`src/rtl/branch_resolve_unit.sv`:
```
// branch_resolve_unit: registered RV32 branch resolution with a valid/ready
// handshake, misprediction detection and saturating perf counters.
module branch_resolve_unit #(
  parameter int XLEN  = 32,
  parameter int CNT_W = 32
) (
  input  logic             clk,
  input  logic             reset,
  input  logic             in_valid,
  output logic             in_ready,
  input  logic [2:0]       in_funct3,
  input  logic [XLEN-1:0]  in_rs1,
  input  logic [XLEN-1:0]  in_rs2,
  input  logic [XLEN-1:0]  in_pc,
  input  logic [XLEN-1:0]  in_imm,
  input  logic             in_pred_taken,
  input  logic             flush,
  output logic             out_valid,
  input  logic             out_ready,
  output logic             out_taken,
  output logic             out_mispredict,
  output logic             out_illegal,
  output logic             out_misaligned,
  output logic [XLEN-1:0]  out_target,
  output logic [XLEN-1:0]  out_redirect_pc,
  input  logic             cnt_clear,
  output logic [CNT_W-1:0] br_count,
  output logic [CNT_W-1:0] mispred_count
);

  localparam logic [XLEN-1:0]  PC_STEP = XLEN'(32'd4);
  localparam logic [CNT_W-1:0] CNT_ONE = CNT_W'(32'd1);
  localparam logic [CNT_W-1:0] CNT_MAX = {CNT_W{1'b1}};

  function automatic logic cond_legal(input logic [2:0] f3);
    return (f3 != 3'b010) && (f3 != 3'b011);
  endfunction

  function automatic logic cond_eval(input logic [2:0] f3,
                                     input logic [XLEN-1:0] a,
                                     input logic [XLEN-1:0] b);
    logic res;
    case (f3)
      3'b000:  res = (a == b);
      3'b001:  res = (a != b);
      3'b100:  res = ($signed(a) <  $signed(b));
      3'b101:  res = ($signed(a) >= $signed(b));
      3'b110:  res = (a <  b);
      3'b111:  res = (a >= b);
      default: res = 1'b0;
    endcase
    return res;
  endfunction

  logic            valid_q, valid_d;
  logic            taken_q, mispredict_q, illegal_q, misaligned_q;
  logic [XLEN-1:0] target_q, redirect_q;
  logic [CNT_W-1:0] br_cnt_q, br_cnt_d, mis_cnt_q, mis_cnt_d;

  logic            legal_s, taken_s, mispredict_s, misaligned_s;
  logic [XLEN-1:0] target_s, seq_pc_s, redirect_s;
  logic            accept_s, out_hs_s;

  // Evaluate the incoming branch; illegal encodings resolve as not-taken.
  always_comb begin
    legal_s      = cond_legal(in_funct3);
    taken_s      = legal_s && cond_eval(in_funct3, in_rs1, in_rs2);
    target_s     = in_pc + in_imm;
    seq_pc_s     = in_pc + PC_STEP;
    if (taken_s) begin
      redirect_s = target_s;
    end else begin
      redirect_s = seq_pc_s;
    end
    mispredict_s = legal_s && (taken_s != in_pred_taken);
    misaligned_s = taken_s && (target_s[1:0] != 2'b00);
  end

  assign in_ready = !flush && (!valid_q || out_ready);
  assign accept_s = in_valid && in_ready;
  // A flushed result leaves without a handshake, so it is never counted.
  assign out_hs_s = valid_q && out_ready && !flush;

  // Next-state for the result-valid flag and the perf counters.
  always_comb begin
    valid_d   = valid_q;
    br_cnt_d  = br_cnt_q;
    mis_cnt_d = mis_cnt_q;
    if (flush) begin
      valid_d = 1'b0;
    end else if (accept_s) begin
      valid_d = 1'b1;
    end else if (out_hs_s) begin
      valid_d = 1'b0;
    end else begin
      valid_d = valid_q;
    end
    if (cnt_clear) begin
      br_cnt_d  = '0;
      mis_cnt_d = '0;
    end else if (out_hs_s && !illegal_q) begin
      if (br_cnt_q != CNT_MAX) begin
        br_cnt_d = br_cnt_q + CNT_ONE;
      end else begin
        br_cnt_d = br_cnt_q;
      end
      if (mispredict_q && (mis_cnt_q != CNT_MAX)) begin
        mis_cnt_d = mis_cnt_q + CNT_ONE;
      end else begin
        mis_cnt_d = mis_cnt_q;
      end
    end else begin
      br_cnt_d  = br_cnt_q;
      mis_cnt_d = mis_cnt_q;
    end
  end

  // Valid flag and counter registers.
  always_ff @(posedge clk or posedge reset) begin
    if (reset) begin
      valid_q   <= 1'b0;
      br_cnt_q  <= '0;
      mis_cnt_q <= '0;
    end else begin
      valid_q   <= valid_d;
      br_cnt_q  <= br_cnt_d;
      mis_cnt_q <= mis_cnt_d;
    end
  end

  // Result registers load only on accept and otherwise hold.
  always_ff @(posedge clk or posedge reset) begin
    if (reset) begin
      taken_q      <= 1'b0;
      mispredict_q <= 1'b0;
      illegal_q    <= 1'b0;
      misaligned_q <= 1'b0;
      target_q     <= '0;
      redirect_q   <= '0;
    end else if (accept_s) begin
      taken_q      <= taken_s;
      mispredict_q <= mispredict_s;
      illegal_q    <= !legal_s;
      misaligned_q <= misaligned_s;
      target_q     <= target_s;
      redirect_q   <= redirect_s;
    end
  end

  assign out_valid       = valid_q;
  assign out_taken       = taken_q;
  assign out_mispredict  = mispredict_q;
  assign out_illegal     = illegal_q;
  assign out_misaligned  = misaligned_q;
  assign out_target      = target_q;
  assign out_redirect_pc = redirect_q;
  assign br_count        = br_cnt_q;
  assign mispred_count   = mis_cnt_q;

endmodule

```
`config.mk`:
```
export PLATFORM = ihp-sg13g2
export DESIGN_NAME = branch_resolve_unit
export DESIGN_NICKNAME = d
export VERILOG_FILES = /design/src/rtl/branch_resolve_unit.sv
export SDC_FILE = /design/constraint.sdc
export NUM_CORES = 1
export LEC_CHECK = 0
export BUFFER_PORTS_ARGS = -buffer_cell sg13g2_buf_2
export CAP_MARGIN = 15
export CORE_MARGIN = 24
export CORE_UTILIZATION = 30
export DETAILED_ROUTE_END_ITERATION = 16
export PLACE_DENSITY = 0.55
export SLEW_MARGIN = 5
export SYNTH_ARGS = -nofsm -noshare
export SYNTH_HDL_FRONTEND = slang
export SYNTH_SLANG_ARGS = --single-unit
```
`constraint.sdc`:
```
create_clock -name clk -period 3.5 [get_ports clk]
set_input_delay 0.35 -clock clk [delete_from_list [all_inputs] [get_ports clk]]
set_output_delay 0.35 -clock clk [all_outputs]
set_load 0.01 [all_outputs]
```
==> results.md, run 1 <==
- Outcome: finished with violations
- Failing checks: max-fanout violations
- # setup viols final: 0
- Prevailing post-synth register cell: dfrbpq_1
- Slew headroom: 0.763
- Leak Pwr: 2290 nW
- Pin slew with the least headroom to its limit: 596 ps
- Global Route Usage Sum: 0.0691
- Layout Cells excl Fill: 1487
- Setup slack after layout: 1140 ps
- Largest net degree at the start of global routing: 17
- Arrival time worst endpoint: 2600 ps
- Vias post-DR: 8743
- Final Cell Area: slightly above 0.02 mm^2
- Hold-fix buffers, CTS: 0
- Detailed Route WL: 43.9 mm
- N_diodes: 0
- Critical path type: input port to flop
- Commonest cells after routing, fill and taps aside: 272 x buf_2, 134 x nand2_1, 133 x dfrbpq_1, 106 x nor2_1, 99 x o21ai_1
- Synthesized flop and latch total: 133
- Pwr per Cell Area: 243 mW/mm^2
- Crit-path slowest cell: a221oi_1
- Min-Delay Path Class: input port to flop
- Fraction of layout cells with a size suffix above 1: 0.232
- Avg Cell Area, Syn: 14.7 um^2
- Well Taps: 0
- Mapped Cells: 1165
- Die Ht: 287 um
- CP Launch Type: input port
- CTS resizes: 0
- Max IR drop VDD: between 0.003 and 0.004 V
- Routability cong.: 0.548
- Initial antenna violation count: 0
- Crit path required time: 3740 ps
- Number of detailed-route iterations in the first pass: 4
- Die area: 0.0821 mm^2
- DP Cell Count: ~1400
- Drt wl/cell: 29.5 um
- Pins over their fanout limit: 1
- Max Clock Skew: 19.8 ps
- Clk buf depth: 3
- Commonest non-fill, non-tap cell in the layout: buf_2
- Fin. Hold Viols: 0
- Fmax: 423 MHz
- First-pass GRT wire length: 65.6 mm
- Buffers on Ports: 271
- Die Wd: 287 um
- Vias per std cell: 5.88
- Netlist Area Pre-Place: 0.0171 mm^2
- Register clock-pin slew on the reported worst setup and hold paths: 30 ps
- Sequential fraction of the synthesis area: 0.382
- Gr ovfl total: 0
- Vias in the first global route: between 9000 and 10000
- # fillers: roughly 3700
- RSZ-0062 raised after global routing: false
- # rows: 62
- Period utilization: 0.675
- Clock Tree Root: buf_8
- Fin nets: 1622
- Initial drt markers: 439
- Synth cell types: 40
- Clock buffer count from CTS: 49
- Sink Count: about 130
- Syn Nets: 1303
- Area grow syn2layout: 21.5%
- Max FO, Critical Path: 8
- H-tree depth: 5
- Core area: between 0.05 and 0.06 mm^2
- DRC: 0
- Final setup TNS: 0 ps
- Post-detail-place hpwl: 36.6 mm
- Post-layout min period: 2360 ps
- Initial Util: 0.306
- Setup WS pre-CTS: 752 ps
- Endpoint class of the critical path: flop
- Dpl cell area: 0.0192 mm^2
- Max-cap viol count: 0
- Final Max Tran Viols: 0
- CTS tree: built
- Clock latency on the worst-skew pair: 370 ps
- I/O pins: 272
- Postcts setup bufs: 0
- Post-route ant nets: 0
- Cell Chain, Critical Path: buf_2, o21ai_1, a221oi_1, nand2_2, nor4_2, or4_2, a22oi_1, nor4_2, a22oi_1, xnor2_1, mux2_1, xnor2_1, o21ai_1
- Hold slack final: 114 ps
- Yosys warns: 1
- Worst path max stage delay: 360 ps
[metal layers]
layer | global-route usage | wire length, um | vias up
Metal5 | 0 | 0 | -
Metal4 | 0.00136 | 749 | 0
Metal3 | 0.116 | 20200 | 112
Metal2 | 0.164 | 22900 | 3982
Metal1 | - | - | 4649
[path summary, 6_finish.rpt]
| path | cells after the start | from | slack (ps) | end |
|---|---|---|---|---|
| min in group asynchronous | 2 | reset | 280 | mispred_count[28] |
| setup / recovery | 13 | in_pc[4] | 1140 | out_redirect_pc[29] |
| max in group asynchronous | 6 | reset | 2290 | br_count[8] |
| hold reg to reg | 2 | out_target[14] | 280 | out_target[14] |
| hold / removal | 2 | flush | 110 | out_valid |
| setup reg to reg | 9 | out_valid | 1150 | mispred_count[22] |
[critical path, delay by kind of cell]
kind,cells,cell delay [ps]
AND/OR/NAND/NOR,4,820
buffers and inverters,1,110
XOR/XNOR,2,260
multiplexers,1,140
AO/OA/AOI/OAI,5,900
[registers in the layout, summed over array words and instances, names as in the netlist]
| name | cells |
|---|---|
| out_misaligned | 1 |
| out_target | 32 |
| out_taken | 1 |
| out_valid | 1 |
| out_redirect_pc | 32 |
| out_illegal | 1 |
| br_count | 32 |
| mispred_count | 32 |
| out_mispredict | 1 |
[cell families after synthesis]
family,share of synthesized area
AOI/OAI and AO/OA,0.106
xor gates and xnor gates,0.145
buffers and inverters,0.0649
DFF,0.382
muxes,0.0298
and+or+nand+nor,0.272
[final cells by class]
type	instances	area, um^2	share of cell area
clock buffer	49	1500	0.0725
clock inverter	5	27.2	0.00131
inverter	58	316	0.0152
multi-input combinational	906	9450	0.455
sequential	133	6520	0.314
timing repair buffer	336	2940	0.142
[stage by stage]
| stage | total power [mW] | utilization |
|---|---|---|
| floorplan | 2.79 | - |
| detailed placement | 3.13 | 0.344 |
| finish | 5.04 | 0.372 |
| global route | 5.26 | 0.372 |
| CTS | 5.09 | 0.372 |
| global placement | 3.12 | 0.344 |
[power by group]
| part | switching [mW] | internal [mW] |
|---|---|---|
| clock | 0.589 | 1.36 |
| combinational | 0.416 | 0.331 |
| sequential | 0.0690 | 2.27 |
| total | 1.07 | 3.96 |
[cell usage after synthesis, types with 20 or more instances]
master | n | area, um^2
inv_1 | 58 | 316
xnor2_1 | 94 | 1360
nand4_1 | 30 | 327
nor4_1 | 20 | 218
buf_1 | 35 | 254
nand2b_1 | 51 | 463
and2_1 | 21 | 191
dfrbpq_1 | 133 | 6520
nand3_1 | 45 | 408
nor2b_1 | 32 | 290
a21oi_1 | 49 | 445
nor2_1 | 106 | 769
mux2_1 | 28 | 508
nand2_1 | 134 | 973
o21ai_1 | 99 | 898
xor2_1 | 77 | 1120
nor3_1 | 22 | 200
Note: power is estimated with default switching activity, not from simulation.
==> run 2, diff against run 1 <==
- ABC_AREA: not set -> 1
- clock period: 3.5 -> 2.3 ns (I/O delays scaled with it)
==> results.md, run 2 <==
- Initial antenna violation count: 0
- Gr ovfl total: 0
- Buffers on Ports: 271
- Clk pwr share: 0.395
- Area grow syn2layout: 42.7%
- Crit path required time: 2540 ps
- Post-detail-place hpwl: roughly 36 mm
- Worst r2r src: mispred_count[2]
- Vias in the first global route: 9546
- Most frequent cells after synthesis: 190 x nand2_1, 187 x inv_1, 160 x nor2_1, 133 x dfrbpq_1, 80 x a21oi_1
- # setup viols final: 35
- Fraction of layout cells with a size suffix above 1: 0.281
- Mapped Cells: 1189
- Clock Tree Root: buf_8
- Max IR drop VDD: between 0.006 and 0.007 V
- Initial Util: 0.304
- Period utilization: 1.14
- P_sw: 1.60 mW
- Share of the synthesized area in the top cell type: 0.427
- Top-count cell post-synth: nand2_1
- Hold slack final: 82.7 ps
- Drt wl/cell: 25.5 um
- Die Wd: about 270 um
- Leak Pwr: 1890 nW
- Die area: 0.0748 mm^2
- Detailed Route WL: 44.6 mm
- Routability cong.: ~0.54
- H-tree depth: 5
- Yosys warns: 1
- Dpl cell area: 0.0192 mm^2
- Synthesized flop and latch total: 133
- Sequential fraction of the synthesis area: 0.427
- Arrival time worst endpoint: 2870 ps
- Internal Pwr Total: 5.96 mW
- Critical path type: flop to flop
- Switching share of power: 0.211
- Prevailing post-synth register cell: dfrbpq_1
- First-pass GRT wire length: between 60 and 70 mm
- Sequential share of power: 0.465
- Pins over their fanout limit: 1
- Number of detailed-route iterations in the first pass: 5
- Max Clock Skew: 13.9 ps
- Sink Count: 133
- # rows: 59
- Avg Cell Area, Syn: 12.8 um^2
- Synth area leaders: dfrbpq_1 43%, nand2_1 9.0%, nor2_1 7.6%
- CP Launch Point: mispred_count[2]
- Pin slew with the least headroom to its limit: 258 ps
- Final setup TNS: -7240 ps
- Die Ht: 274 um
- Min-Delay Path Class: input port to flop
- Fmax: 381 MHz
- Reg2Reg Setup Slack: -330 ps
- Well Taps: 0
- Post-route ant nets: 0
- Core area: 0.0502 mm^2
- Post-layout min period: 2630 ps
- Pwr per Cell Area: ~350 mW/mm^2
- Reg2reg path depth: 24
- Fin. Hold Viols: 0
- Total power: about 7.6 mW
- Synth cell types: 30
- Vias per std cell: 5.44
- Register clock-pin slew on the reported worst setup and hold paths: 30 ps
- Clock latency on the worst-skew pair: roughly 370 ps
- Final Cell Area: approximately 0.022 mm^2
- Combinational share of power: 0.140
- Synth area leader: dfrbpq_1
- Commonest non-fill, non-tap cell in the layout: buf_2
- Worst Setup EP: mispred_count[26]
- Clock buffer count from CTS: 49
- Failing checks: max-fanout violations, negative setup slack
- Max-cap viol count: 0
- RSZ-0062 raised after global routing: true
- Initial drt markers: 404
- Fin nets: 1888
- Max FO, Critical Path: 3
- Netlist Area Pre-Place: 0.0153 mm^2
- CTS tree: built
- I/O pins: approximately 270
- DRC: 0
- Largest net degree at the start of global routing: 17
- Clk buf depth: 3
- Commonest cells after routing, fill and taps aside: 282 x buf_2, 236 x buf_1, 182 x inv_1, 143 x nor2_1, 137 x nand2_1
- Capturing point of the worst reg2reg path: mispred_count[26]
- CP Launch Type: flop
- Outcome: finished with violations
- Setup slack after layout: -328 ps
- Final Max Tran Viols: 0
- Slew headroom: 0.897
- Syn Nets: 1327
- Endpoint class of the critical path: flop
- Global Route Usage Sum: 0.0762
- N_diodes: 0
- Vias post-DR: 9537
-- run 2: cell families (layout without fill, tap and decap cells) --
kind of cell,Yosys count,count (layout),synth area share
AND/OR/NAND/NOR,614,614,0.334
buffers and inverters,220,784,0.0829
AO/OA/AOI/OAI,181,181,0.117
flip-flops,133,133,0.427
XOR/XNOR,41,41,0.0390
-- run 2: through the flow --
stage / utilization / cells / setup WS, ps
2_1_floorplan: - / 1189 / -244
3_3_place_gp: 0.382 / 1632 / -366
3_5_place_dp: 0.382 / 1632 / -395
4_1_cts: 0.419 / 1709 / -165
5_1_grt: 0.434 / 1753 / -691
6_report: 0.434 / 1753 / -328
-- run 2: power groups by stage --
stage	logic [mW]	registers, mW	clock network (mW)
floorplan	0.443	3.57	0
global placement	1.01	3.54	0
detailed placement	1.02	3.54	0
CTS	1.03	3.52	3.01
global route	1.18	3.54	3.14
finish	1.06	3.51	2.98
-- run 2: cell type report --
type	count	area, um^2
Fill cell	3219	28400
Multi-Input combinational cell	836	7950
Sequential cell	133	6520
Timing Repair Buffer	536	4680
Clock buffer	49	1500
Inverter	194	1090
Clock inverter	5	27.2
-- run 2: per-layer routing --
metal | up-vias | share of wire | wire [um] | GRT usage
Metal5 | - | 0.000090 | 4 | 0
Metal4 | 2 | 0.029 | 1300 | 0.000930
Metal3 | 181 | 0.43 | 19300 | 0.122
Metal2 | 4287 | 0.54 | 24000 | 0.189
Metal1 | 5067 | - | - | -
-- run 2: worst min path at each step --
stage,from,to,slack [ps],cells after the start
floorplan,flush,out_valid,290,1
global placement,out_target[4],out_target[4],280,2
CTS,in_valid,out_valid,9,3
finish,out_ready,out_valid,80,4
global route,out_ready,out_valid,50,4
detailed placement,out_target[0],out_target[0],280,2
-- run 2: critical path, cell delays in order, from the launching register on --
cell      delay [ps]
dfrbpq_1         170
nand3_1          100
nor4_2           140
nand4_1          160
nor4_2           160
nand3_1          140
nor2_2            80
nand3_1           80
nor2_1            70
nand4_1          150
nor4_2           160
buf_1            110
buf_1             60
buf_1             60
buf_1             70
buf_1             70
buf_1             60
buf_1             60
buf_1             70
buf_1             70
buf_1             60
nand3_1          150
nor2b_2          100
o21ai_1           70
a21oi_1           70
-- run 2: what timing repair did --
action / in CTS / in global routing
gates resized for setup: 33 / 78
endpoints found under the setup margin: 34 / 76
hold buffers: 1 / 1
pin swaps: 10 / 30
setup buffers: 23 / 46
hold endpoints to repair: 1 / 1
==> run 3, diff against run 2 <==
- ABC_AREA: 1 -> not set
==> results.md, run 3 (same netlist as run 1, synthesis figures left out) <==
- Vias in the first global route: 9248
- Area of the multi-input gates: 0.00946 mm^2
- Crit path required time: 2540 ps
- Die area: 0.0821 mm^2
- Die Wd: between 200 and 300 um
- Clock latency on the worst-skew pair: 370 ps
- CP Launch Type: flop
- Crit-path slowest cell: nand4_1
- Number of detailed-route iterations in the first pass: 4
- Gr ovfl total: 0
- Max-cap viol count: 0
- Post-detail-place hpwl: 36.6 mm
- Clock Tree Root: buf_8
- Die Ht: 287 um
- # fillers: approximately 3700
- Wire length on Metal3: approximately 20 mm
- Fraction of layout cells with a size suffix above 1: 0.230
- Register clock-pin slew on the reported worst setup and hold paths: 30 ps
- Clock buffer count from CTS: 49
- Cell Chain, Critical Path: nand4_1, nor4_2, inv_1, nor3_1, and3_1, nand3_1, and2_1, and2_1, nor2b_1, nand3b_1, xor2_1, nor2_1
- Initial Util: 0.306
- Routed wl Metal4: 692 um
- Fin nets: ~1700
- Total power: 7.69 mW
- Outcome: finished with violations
- Vias per std cell: 5.74
- # rows: 62
- Pins over their fanout limit: 1
- Arrival time worst endpoint: 2290 ps
- Area grow syn2layout: 24.4%
- Wl on Metal2: 22.9 mm
- Failing checks: max-fanout violations
- Vias post-DR: about 8900
- CTS tree: built
- I/O pins: 272
- Worst Hold Depth: 3
- Fin. Hold Viols: 0
- Commonest non-fill, non-tap cell in the layout: buf_2
- Buffers on Ports: around 270
- Final setup TNS: 0 ps
- Initial drt markers: 396
- Core area: roughly 0.056 mm^2
- Max IR drop VDD: 0.00464 V
- DRC: 0
- Post-route ant nets: 0
- CP dominant cell by count: and2_1
- Worst Hold End: out_valid
- Max FO, Critical Path: 7
- Max Clock Skew: 12.1 ps
- Hold path start: in_valid
- Post-layout min period: 2050 ps
- Critical path type: flop to flop
- Sink Count: 133
- Top Family by Delay on Critical Path: simple AND/OR/NAND/NOR gates
- Commonest cells after routing, fill and taps aside: 278 x buf_2, 134 x nand2_1, 133 x dfrbpq_1, 111 x buf_1, 106 x nor2_1
- Initial antenna violation count: 0
- N_diodes: 0
- Capturing point of the worst reg2reg path: br_count[29]
- First-pass GRT wire length: 64.4 mm
- Fmax: between 400 and 500 MHz
- Seq. cell area: approximately 0.0065 mm^2
- Clk buf depth: 3
- # setup viols final: 0
- Reg2reg path depth: 12
- Final Max Tran Viols: 0
- Detailed Route WL: approximately 44 mm
- Pin slew with the least headroom to its limit: roughly 340 ps
- Routability cong.: between 0.5 and 0.6
- Leak Pwr: 2250 nW
- Well Taps: 0
- Drt wl/cell: between 20 and 30 um
- Period utilization: 0.891
- Worst r2r src: br_count[0]
- Global Route Usage Sum: 0.0682
- Endpoint class of the critical path: flop
- Crit path buffers/inverters: 1
- Slew headroom: 0.864
- Pwr per Cell Area: 362 mW/mm^2
- RSZ-0062 raised after global routing: false
- Largest net degree at the start of global routing: 17
- H-tree depth: 5
- Worst path max stage delay: 220 ps
- Min-Delay Path Class: input port to flop
- Reg2Reg Setup Slack: 250 ps
[run 3: how the worst max path moves through the flow]
stage,cells after the start,start,endpoint
after detailed placement,16,in_rs2[26],out_redirect_pc[30]
final,12,br_count[0],br_count[29]
after floorplan,15,in_pc[3],out_redirect_pc[31]
after global routing,12,br_count[1],br_count[29]
after global placement,15,in_rs2[26],out_redirect_pc[22]
after CTS,12,br_count[2],br_count[29]
[run 3: timing repair]
action	in CTS	in global routing
endpoints found under the hold margin	1	1
setup buffers	0	1
gates resized for setup	0	1
setup endpoints to repair	0	7
hold buffers	1	1
[run 3: area by class of cell]
| class | instances | area share |
|---|---|---|
| flip-flops and latches | 133 | 0.307 |
| multi-input cells | 906 | 0.445 |
| repair buffers | 395 | 0.161 |
| inverters | 58 | 0.0149 |
| clock inverters | 5 | 0.00128 |
| clock buffers | 49 | 0.0708 |
[run 3: routing by layer]
| layer | vias to the layer above | GRT usage | share of wire |
|---|---|---|---|
| Metal5 | - | 0 | 0.000046 |
| Metal1 | 4767 | - | - |
| Metal2 | 4013 | 0.160 | 0.52 |
| Metal3 | 94 | 0.117 | 0.46 |
| Metal4 | 2 | 0 | 0.016 |
[run 3: per-stage QoR]
stage	worst slack, ps	instance area (um^2)	hold WS, ps	util	std cells
4_1_cts	198	21200	0.526	0.380	1544
3_5_place_dp	-33.5	19700	276	0.352	1489
5_1_grt	10.4	21200	23.6	0.381	1546
6_report	250	21200	38.8	0.381	1546
3_3_place_gp	3.38	19700	274	0.352	1489
2_1_floorplan	166	17100	286	-	1165
[run 3: tightest hold or removal path, delay by kind of cell]
family                 cells  cell delay, ps
AO/OA/AOI/OAI              1              50
buffers and inverters      1              70
AND/OR/NAND/NOR            1              30
[run 3: report_power, final]
| group | total (mW) | internal (mW) | switching, mW |
|---|---|---|---|
| sequential | 3.56 | 3.46 | 0.104 |
| clock | 2.95 | 2.07 | 0.886 |
| combinational | 1.18 | 0.532 | 0.646 |
